**src/rtl/branch_predict_ctrl_pkg.sv**
```systemverilog
`default_nettype none
// ============================================================================
//  Module      : branch_predict_ctrl_pkg
//  Description : Shared types for the branch predictor / PC-redirect block:
//                machine word, 2-bit saturating counter, BTB entry layout
//                and the counter training helper.
//  Revision    : 1.0  initial release
// ============================================================================
package branch_predict_ctrl_pkg;

    typedef logic [31:0] word_t;

    typedef enum logic [1:0] {
        SNT = 2'd0,
        WNT = 2'd1,
        WT  = 2'd2,
        ST  = 2'd3
    } bp_ctr_t;

    // The tag is held in a full word; only the bits above the index are
    // ever non-zero, so synthesis trims the unused upper storage.
    typedef struct packed {
        logic    valid;
        word_t   tag;
        word_t   target;
        bp_ctr_t ctr;
    } bp_entry_t;

    localparam int BP_ENTRIES = 16;
    localparam int BP_CNT_W   = 16;

    // Saturating 2-bit counter step towards the resolved direction.
    function automatic bp_ctr_t ctr_train(bp_ctr_t c, logic taken);
        bp_ctr_t r;
        r = c;
        if (taken) begin
            if (c != ST) r = bp_ctr_t'(c + 2'd1);
        end else begin
            if (c != SNT) r = bp_ctr_t'(c - 2'd1);
        end
        return r;
    endfunction

endpackage
`default_nettype wire

```
**src/rtl/branch_predict_ctrl_if.sv**
```systemverilog
`default_nettype none
// ============================================================================
//  Module      : branch_predict_ctrl_if
//  Description : Pipeline-side signal bundle of the branch predictor:
//                IF lookup, EX resolve inputs, redirect outputs, statistics.
//  Revision    : 1.0  initial release
// ============================================================================
interface branch_predict_ctrl_if
    import branch_predict_ctrl_pkg::*;
#(
    parameter int CNT_W = BP_CNT_W
);
    logic             stall;
    word_t            if_pc;
    logic             pred_taken;
    word_t            pred_target;
    logic             ex_valid;
    logic             ex_is_branch;
    logic             ex_is_jump;
    logic             ex_zero;
    word_t            ex_pc;
    word_t            ex_target;
    logic             ex_pred_taken;
    word_t            ex_pred_target;
    logic             redirect;
    word_t            redirect_pc;
    logic             flush;
    logic [CNT_W-1:0] mispred_cnt;
    logic [CNT_W-1:0] branch_cnt;

    // Pipeline side: drives fetch PC and EX results, receives predictions.
    modport master (
        output stall, if_pc, ex_valid, ex_is_branch, ex_is_jump, ex_zero,
               ex_pc, ex_target, ex_pred_taken, ex_pred_target,
        input  pred_taken, pred_target, redirect, redirect_pc, flush,
               mispred_cnt, branch_cnt
    );

    // Predictor side.
    modport slave (
        input  stall, if_pc, ex_valid, ex_is_branch, ex_is_jump, ex_zero,
               ex_pc, ex_target, ex_pred_taken, ex_pred_target,
        output pred_taken, pred_target, redirect, redirect_pc, flush,
               mispred_cnt, branch_cnt
    );
endinterface
`default_nettype wire

```
**src/rtl/bp_btb_table.sv**
```systemverilog
`default_nettype none
// ============================================================================
//  Module      : bp_btb_table
//  Description : Direct-mapped BTB with 2-bit counters. One combinational
//                read port for IF prediction, one read-modify-write port
//                for EX training / alias invalidation. Async reset.
//  Revision    : 1.0  initial release
// ============================================================================
module bp_btb_table
    import branch_predict_ctrl_pkg::*;
#(
    parameter int ENTRIES = BP_ENTRIES,
    parameter int IDX_W   = $clog2(ENTRIES)
) (
    input  logic  clk,
    input  logic  rst,
    // IF read port
    input  word_t i_rd_pc,
    output logic  o_rd_taken,
    output word_t o_rd_target,
    // EX read-modify-write port
    input  word_t i_ex_pc,
    input  logic  i_wr_en,
    input  logic  i_wr_taken,
    input  logic  i_wr_jump,
    input  word_t i_wr_target,
    input  logic  i_inv_en
);

    bp_entry_t        r_tbl [ENTRIES];

    logic [IDX_W-1:0] w_rd_idx;
    word_t            w_rd_tag;
    bp_entry_t        w_rd_entry;
    logic             w_rd_hit;

    logic [IDX_W-1:0] w_ex_idx;
    word_t            w_ex_tag;
    bp_entry_t        w_ex_entry;
    logic             w_ex_hit;
    logic             w_we;
    bp_entry_t        w_new;

    assign w_rd_idx = i_rd_pc[IDX_W+1:2];
    assign w_rd_tag = i_rd_pc >> (IDX_W + 2);
    assign w_ex_idx = i_ex_pc[IDX_W+1:2];
    assign w_ex_tag = i_ex_pc >> (IDX_W + 2);

    // IF lookup reads registered contents only; an EX write to the same
    // index in the same cycle is not bypassed.
    always_comb begin
        w_rd_entry  = r_tbl[w_rd_idx];
        w_rd_hit    = w_rd_entry.valid && (w_rd_entry.tag == w_rd_tag);
        o_rd_taken  = w_rd_hit && ((w_rd_entry.ctr == WT) || (w_rd_entry.ctr == ST));
        o_rd_target = w_rd_entry.target;
    end

    // EX training: train on hit, allocate on taken miss, invalidate alias.
    always_comb begin
        w_ex_entry = r_tbl[w_ex_idx];
        w_ex_hit   = w_ex_entry.valid && (w_ex_entry.tag == w_ex_tag);
        w_we       = 1'b0;
        w_new      = w_ex_entry;
        if (i_wr_en) begin
            if (w_ex_hit) begin
                w_we      = 1'b1;
                w_new.ctr = ctr_train(w_ex_entry.ctr, i_wr_taken);
                if (i_wr_taken) w_new.target = i_wr_target;
            end else if (i_wr_taken) begin
                w_we         = 1'b1;
                w_new.valid  = 1'b1;
                w_new.tag    = w_ex_tag;
                w_new.target = i_wr_target;
                w_new.ctr    = i_wr_jump ? ST : WT;
            end
        end else if (i_inv_en) begin
            w_we        = 1'b1;
            w_new.valid = 1'b0;
        end
    end

    // Table storage; reset leaves every entry invalid and weakly not-taken.
    always_ff @(posedge clk or posedge rst) begin
        if (rst) begin
            for (int i = 0; i < ENTRIES; i++) begin
                r_tbl[i] <= '{valid: 1'b0, tag: '0, target: '0, ctr: WNT};
            end
        end else if (w_we) begin
            r_tbl[w_ex_idx] <= w_new;
        end
    end

endmodule
`default_nettype wire

```
**src/rtl/branch_predict_ctrl.sv**
```systemverilog
`default_nettype none
// ============================================================================
//  Module      : branch_predict_ctrl
//  Description : IF-stage branch prediction from a BTB, EX-stage mispredict
//                detection with zero-latency redirect/flush, table training
//                and saturating branch / mispredict statistics.
//  Revision    : 1.0  initial release
// ============================================================================
module branch_predict_ctrl
    import branch_predict_ctrl_pkg::*;
#(
    parameter int ENTRIES = BP_ENTRIES,
    parameter int IDX_W   = $clog2(ENTRIES),
    parameter int CNT_W   = BP_CNT_W
) (
    input  logic                 clk,
    input  logic                 rst,
    branch_predict_ctrl_if.slave bus
);

    logic             w_ctl;
    logic             w_taken;
    logic             w_alias;
    logic             w_mis;
    word_t            w_ex_pc4;
    logic             w_rd_taken;
    word_t            w_rd_target;
    logic             w_redirect;
    logic [CNT_W-1:0] r_branch_cnt;
    logic [CNT_W-1:0] r_mispred_cnt;

    bp_btb_table #(
        .ENTRIES (ENTRIES),
        .IDX_W   (IDX_W)
    ) u_btb (
        .clk         (clk),
        .rst         (rst),
        .i_rd_pc     (bus.if_pc),
        .o_rd_taken  (w_rd_taken),
        .o_rd_target (w_rd_target),
        .i_ex_pc     (bus.ex_pc),
        .i_wr_en     (w_ctl && !bus.stall),
        .i_wr_taken  (w_taken),
        .i_wr_jump   (bus.ex_is_jump),
        .i_wr_target (bus.ex_target),
        .i_inv_en    (w_alias && !bus.stall)
    );

    // Resolve: a jump wins over a branch flag; an IF prediction on a
    // non-control instruction is a BTB alias and must be undone.
    always_comb begin
        w_ex_pc4 = bus.ex_pc + 32'd4;
        w_ctl    = bus.ex_valid && (bus.ex_is_branch || bus.ex_is_jump);
        w_taken  = bus.ex_is_jump || (bus.ex_is_branch && bus.ex_zero);
        w_alias  = bus.ex_valid && !bus.ex_is_branch && !bus.ex_is_jump
                   && bus.ex_pred_taken;
        w_mis    = (w_ctl && ((bus.ex_pred_taken != w_taken) ||
                              (w_taken && (bus.ex_pred_target != bus.ex_target))))
                   || w_alias;
        w_redirect = w_mis && !rst;
    end

    assign bus.pred_taken  = w_rd_taken;
    assign bus.pred_target = w_rd_taken ? w_rd_target : (bus.if_pc + 32'd4);
    assign bus.redirect    = w_redirect;
    assign bus.flush       = w_redirect;
    // Non-taken fall-through is also the value driven when not redirecting.
    assign bus.redirect_pc = (w_mis && w_taken) ? bus.ex_target : w_ex_pc4;
    assign bus.branch_cnt  = r_branch_cnt;
    assign bus.mispred_cnt = r_mispred_cnt;

    // Saturating statistics, frozen while the pipeline is stalled.
    always_ff @(posedge clk or posedge rst) begin
        if (rst) begin
            r_branch_cnt  <= '0;
            r_mispred_cnt <= '0;
        end else if (!bus.stall) begin
            if (w_ctl && (r_branch_cnt != {CNT_W{1'b1}}))
                r_branch_cnt <= r_branch_cnt + CNT_W'(1);
            if (w_mis && (r_mispred_cnt != {CNT_W{1'b1}}))
                r_mispred_cnt <= r_mispred_cnt + CNT_W'(1);
        end
    end

endmodule
`default_nettype wire
```
**src/flat_wrapper.sv**
```systemverilog
// flat-port wrapper written by rule: the top's interface ports become plain ports
module branch_predict_ctrl_flat import branch_predict_ctrl_pkg::*;
#(
    parameter int ENTRIES = BP_ENTRIES,
    parameter int IDX_W   = $clog2(ENTRIES),
    parameter int CNT_W   = BP_CNT_W
)
  (clk, rst, bus_stall, bus_if_pc, bus_ex_valid, bus_ex_is_branch, bus_ex_is_jump, bus_ex_zero, bus_ex_pc, bus_ex_target, bus_ex_pred_taken, bus_ex_pred_target, bus_pred_taken, bus_pred_target, bus_redirect, bus_redirect_pc, bus_flush, bus_mispred_cnt, bus_branch_cnt);
  branch_predict_ctrl_if #(.CNT_W(CNT_W)) bus_i ();
  input  logic clk;
  input  logic rst;
  input wire logic [$bits(bus_i.stall)-1:0] bus_stall;
  input wire logic [$bits(bus_i.if_pc)-1:0] bus_if_pc;
  input wire logic [$bits(bus_i.ex_valid)-1:0] bus_ex_valid;
  input wire logic [$bits(bus_i.ex_is_branch)-1:0] bus_ex_is_branch;
  input wire logic [$bits(bus_i.ex_is_jump)-1:0] bus_ex_is_jump;
  input wire logic [$bits(bus_i.ex_zero)-1:0] bus_ex_zero;
  input wire logic [$bits(bus_i.ex_pc)-1:0] bus_ex_pc;
  input wire logic [$bits(bus_i.ex_target)-1:0] bus_ex_target;
  input wire logic [$bits(bus_i.ex_pred_taken)-1:0] bus_ex_pred_taken;
  input wire logic [$bits(bus_i.ex_pred_target)-1:0] bus_ex_pred_target;
  output wire logic [$bits(bus_i.pred_taken)-1:0] bus_pred_taken;
  output wire logic [$bits(bus_i.pred_target)-1:0] bus_pred_target;
  output wire logic [$bits(bus_i.redirect)-1:0] bus_redirect;
  output wire logic [$bits(bus_i.redirect_pc)-1:0] bus_redirect_pc;
  output wire logic [$bits(bus_i.flush)-1:0] bus_flush;
  output wire logic [$bits(bus_i.mispred_cnt)-1:0] bus_mispred_cnt;
  output wire logic [$bits(bus_i.branch_cnt)-1:0] bus_branch_cnt;
  assign bus_i.stall = bus_stall;
  assign bus_i.if_pc = bus_if_pc;
  assign bus_i.ex_valid = bus_ex_valid;
  assign bus_i.ex_is_branch = bus_ex_is_branch;
  assign bus_i.ex_is_jump = bus_ex_is_jump;
  assign bus_i.ex_zero = bus_ex_zero;
  assign bus_i.ex_pc = bus_ex_pc;
  assign bus_i.ex_target = bus_ex_target;
  assign bus_i.ex_pred_taken = bus_ex_pred_taken;
  assign bus_i.ex_pred_target = bus_ex_pred_target;
  assign bus_pred_taken = bus_i.pred_taken;
  assign bus_pred_target = bus_i.pred_target;
  assign bus_redirect = bus_i.redirect;
  assign bus_redirect_pc = bus_i.redirect_pc;
  assign bus_flush = bus_i.flush;
  assign bus_mispred_cnt = bus_i.mispred_cnt;
  assign bus_branch_cnt = bus_i.branch_cnt;
  branch_predict_ctrl #(.ENTRIES(ENTRIES), .IDX_W(IDX_W), .CNT_W(CNT_W)) u_core (.clk(clk), .rst(rst), .bus(bus_i));
endmodule
```
**config.mk**
```make
export PLATFORM = asap7
export DESIGN_NAME = branch_predict_ctrl_flat
export DESIGN_NICKNAME = d
export VERILOG_FILES = /design/src/rtl/branch_predict_ctrl_pkg.sv /design/src/rtl/branch_predict_ctrl_if.sv /design/src/rtl/bp_btb_table.sv /design/src/rtl/branch_predict_ctrl.sv /design/src/flat_wrapper.sv
export SDC_FILE = /design/constraint.sdc
export NUM_CORES = 2
export LEC_CHECK = 0
export ABC_AREA = 1
export BUFFER_PORTS_ARGS = -buffer_cell BUFx2_ASAP7_75t_R
export CAP_MARGIN = 10
export CORE_MARGIN = 1.5
export CORE_UTILIZATION = 30
export CORNER = BC
export CTS_CLUSTER_SIZE = 10
export DETAILED_ROUTE_END_ITERATION = 7
export PLACE_DENSITY = 0.58
export SLEW_MARGIN = 20
export SYNTH_ARGS = -nofsm -noshare
export SYNTH_HDL_FRONTEND = slang
export SYNTH_SLANG_ARGS = --single-unit
```
**constraint.sdc**
```tcl
# times in ps, capacitances in fF
create_clock -name clk -period 3530 [get_ports clk]
set_input_delay 353 -clock clk [delete_from_list [all_inputs] [get_ports clk]]
set_output_delay 353 -clock clk [all_outputs]
set_load 2 [all_outputs]
```
==> run_results.csv <==
group,metric,value,unit
detailed_routing,drt-initial-drc-count,1621,
critical_path,worst-endpoint-required,3177,ps
detailed_routing,wl_m4,5.46,mm
power,seq_power_share,28.9,%
cts,cts.clk_slew.worst_paths,10,ps
job,maxCapViolations,0,
cts,cts_tree,"built",
timing,tightest_slew,269,ps
timing,final_hold_viol_count,0,
cells_and_area,layout_common_cells,"NOR2x1 (1509), INVx1 (1292), NAND2x1 (1193)",
critical_path,critPathMaxStageDelay,108,ps
hold_path,hold_class,"flop to flop",
die,die_w,68.4,µm
cells_and_area,antenna_cells,0,
timing,fin_crit_sh,41.9,%
die,initial_utilization,30.2,%
detailed_routing,drt_first_pass_iters,7,
logic_synthesis,synth_cells,9928,
cells_and_area,layout-drive-gt1-share,10.0,%
placed_design,gp_congestion,0.590,
logic_synthesis,synth_ff_type,"DFFASRHQNx1",
detailed_routing,vias,98440,
die,fp.dieArea,4680,µm²
placed_design,io_buffers,234,
critical_path,critPathLaunchType,"input pin",
power,swShare,36.4,%
die,die_y,68.4,µm
detailed_routing,wire_per_inst,3.74,µm
cells_and_area,post-route-util,32.4,%
cts,cts-root-buf,"BUFx16f",
cts,clk_latency,101,ps
critical_path,worst-path-buf-inv,5,
cts,cts_setup_buffers,0,
logic_synthesis,synthArstFlopShare,100,%
detailed_routing,ant_nets,0,
global_routing,grt_pass1_vias,82129,
die,io_pins,235,
critical_path,reg2reg_slack,2848,ps
power,power_density,1240,nW/µm²
timing,rsz0062_at_grt,"no",
logic_synthesis,synth-seq-cells,1104,
global_routing,grt_pass1_wl,58.8,mm
cells_and_area,final_cells,11416,
cts,htreeDepth,3,
timing,fmax,675,MHz
cts,hold_buffers,0,
cells_and_area,ff_latch_area,419,µm²
power,p_int,1.09,mW
power,p_leak,696,nW
detailed_routing,drt_wl_total,42.7,mm
critical_path,path_cells,"BUFx2 -> NAND2x1 -> INVx3 -> BUFx3 -> NAND2x1 -> OA21x2 -> AOI21x1 -> OAI21x1 -> NAND2x1 -> NOR2x1 -> AO21x1 -> NOR3x1 -> INVx1 -> NOR2x1 -> NAND2x1 -> NAND2x1 -> NAND2x1 -> BUFx2",
cts,cts_resized,0,
critical_path,critPathArrivalTime,1128,ps
timing,clock-skew-final,19.9,ps
timing,setup_tns,0,ps
timing,max_slew_margin,15.8,%
timing,fin_crit,1481,ps
placed_design,dp_hpwl,25.7,mm
detailed_routing,wl_m2,14.9,mm
global_routing,grt_overflow,0,
cts,clockBufferDepth,3,
power,power_frac_clock,39.7,%
global_routing,grt_util_all_layers,10.6,%
cells_and_area,fill_cells,20055,
detailed_routing,m3_wirelength,21.3,mm
cts,numCtsBuffers,120,
power,power_frac_comb,31.4,%
cells_and_area,multi_input_area,737,µm²
power,ir_drop,0.000708,V
logic_synthesis,yosysWarnings,1,
detailed_routing,via_per_inst,8.62,
global_routing,grt_start_max_net_pins,115,
timing,setup_violations,0,
critical_path,cp_max_fo,55,
logic_synthesis,ys_seq_area_share,32.6,%
logic_synthesis,syn-cell-area,1280,µm²
critical_path,slowest_stage,"NAND2x1",
cells_and_area,final_nets,10821,
timing,whs,38.3,ps
die,design.core.area,4250,µm²
status,status,"finished, final reports clean",
die,rows,241,
timing,finalMaxSlewViolations,0,
logic_synthesis,ys_types,44,
critical_path,cpMostUsedCell,"NAND2x1",
cells_and_area,final_common_cell,"NOR2x1",
cts,cts_sinks,1104,
detailed_routing,drc,0,
cells_and_area,area_delta_synth_final,7.40,%
placed_design,placed_cells,11275,
critical_path,crit_type,"input pin to output port",
critical_path,path_delay_family,"simple AND/OR/NAND/NOR gates",
critical_path,endpoint_kind,"output port",
power,p_sw,0.624,mW
logic_synthesis,syn_area_per_cell,0.129,µm²
-- worst reg2reg max path, stage delays in order, from the launching register on --
cell and delay (ps):
DFFASRHQNx1 49, NOR2x1 13, OAI21x1 11, AOI21x1 14, NOR2x1 15, NAND2x1 28
XOR2x2 37, NAND2x1 9, NOR2x1 10, NAND2x1 21, NOR2x1 30, NAND2x2 22
OAI21x1 32, BUFx3 46, NAND2x2 108, BUFx6f 45, BUFx3 121, NOR2x1 39
AOI21x1 13
-- stage by stage --
step / power, mW / setup slack [ps] / cell area, µm²
after floorplan: 0.980 / 224 / 1330
after global placement: 1.03 / 2114 / 1320
after detailed placement: 1.03 / 2112 / 1320
after CTS: 1.71 / 2112 / 1370
after global routing: 1.76 / 2047 / 1380
final: 1.71 / 2049 / 1380
-- layout make-up --
cell class | count | share of cell area (%)
repair buffers | 403 | 2.81
tie cells | 1104 | 3.51
clock buffers | 121 | 3.83
multi-input cells | 6642 | 53.5
well taps | 725 | 1.54
clock inverters | 7 | 0.211
flip-flops and latches | 1104 | 30.4
inverters | 1310 | 4.21
-- state kept, by name, summed over array words and instances, names as in the netlist --
signal / flops
u_core.bus.mispred_cnt: 16
u_core.u_btb.r_tbl: 1072
u_core.bus.branch_cnt: 16
-- logic make-up after synthesis --
kind of cell,after synthesis,share of synthesized area [%]
buf+inv,2181,9.95
xor+xnor,147,1.84
compound gates,2874,26.9
simple gates,3621,28.7
flops,1104,32.6
other cells,1,0.00341
-- cells in the mapped netlist (all sizes together), types with 32 or more instances --
master,count,share of area (%)
NOR2,1518,10
INV,1310,4.5
NAND2,1206,8.3
DFFASRHQN,1104,33
OAI21,1036,9.4
BUF,871,5.5
AOI21,716,6.5
NAND3,641,8.2
AO22,390,4.0
OA21,222,1.8
AOI22,174,2.0
AO21,153,1.0
XOR2,115,1.4
AND2,91,0.62
AO221,80,0.91
AND3,61,0.42
AOI221,41,0.65
AO32,34,0.31
XNOR2,32,0.40
-- routing by layer --
layer	part of all wire [%]	track usage, %	up-vias
M1	-	-	32654
M2	35	24.2	57902
M3	50	22.5	7272
M4	13	3.22	596
M5	2.4	1.68	10
M6	0.0094	0.00656	6
M7	0.044	0.0435	-
-- final timing paths --
| check | endpoint | cells past startpoint | from |
|---|---|---|---|
| worst max-delay path | bus_pred_target[6] | 18 | bus_if_pc[3] |
| worst min-delay path | u_core.bus.mispred_cnt[9]$_DFFE_PP0P_ | 1 | u_core.bus.mispred_cnt[9]$_DFFE_PP0P_ |
| worst max register to register | u_core.u_btb.r_tbl[9]$_DFFE_PP0P_ | 18 | u_core.u_btb.r_tbl[790]$_DFFE_PP0P_ |
| worst min register to register | u_core.bus.mispred_cnt[9]$_DFFE_PP0P_ | 1 | u_core.bus.mispred_cnt[9]$_DFFE_PP0P_ |
| max in group asynchronous | u_core.u_btb.r_tbl[75]$_DFFE_PP0P_ | 7 | rst |
| min in group asynchronous | u_core.u_btb.r_tbl[635]$_DFFE_PP0P_ | 2 | rst |
-- power groups by stage --
stage	Clock, mW	Sequential (mW)	Combinational (mW)
6_report	0.680	0.495	0.539
5_1_grt	0.701	0.499	0.560
4_1_cts	0.684	0.495	0.532
3_5_place_dp	0	0.502	0.531
3_3_place_gp	0	0.501	0.530
2_1_floorplan	0	0.518	0.462
(Power assumes the default switching activity.)
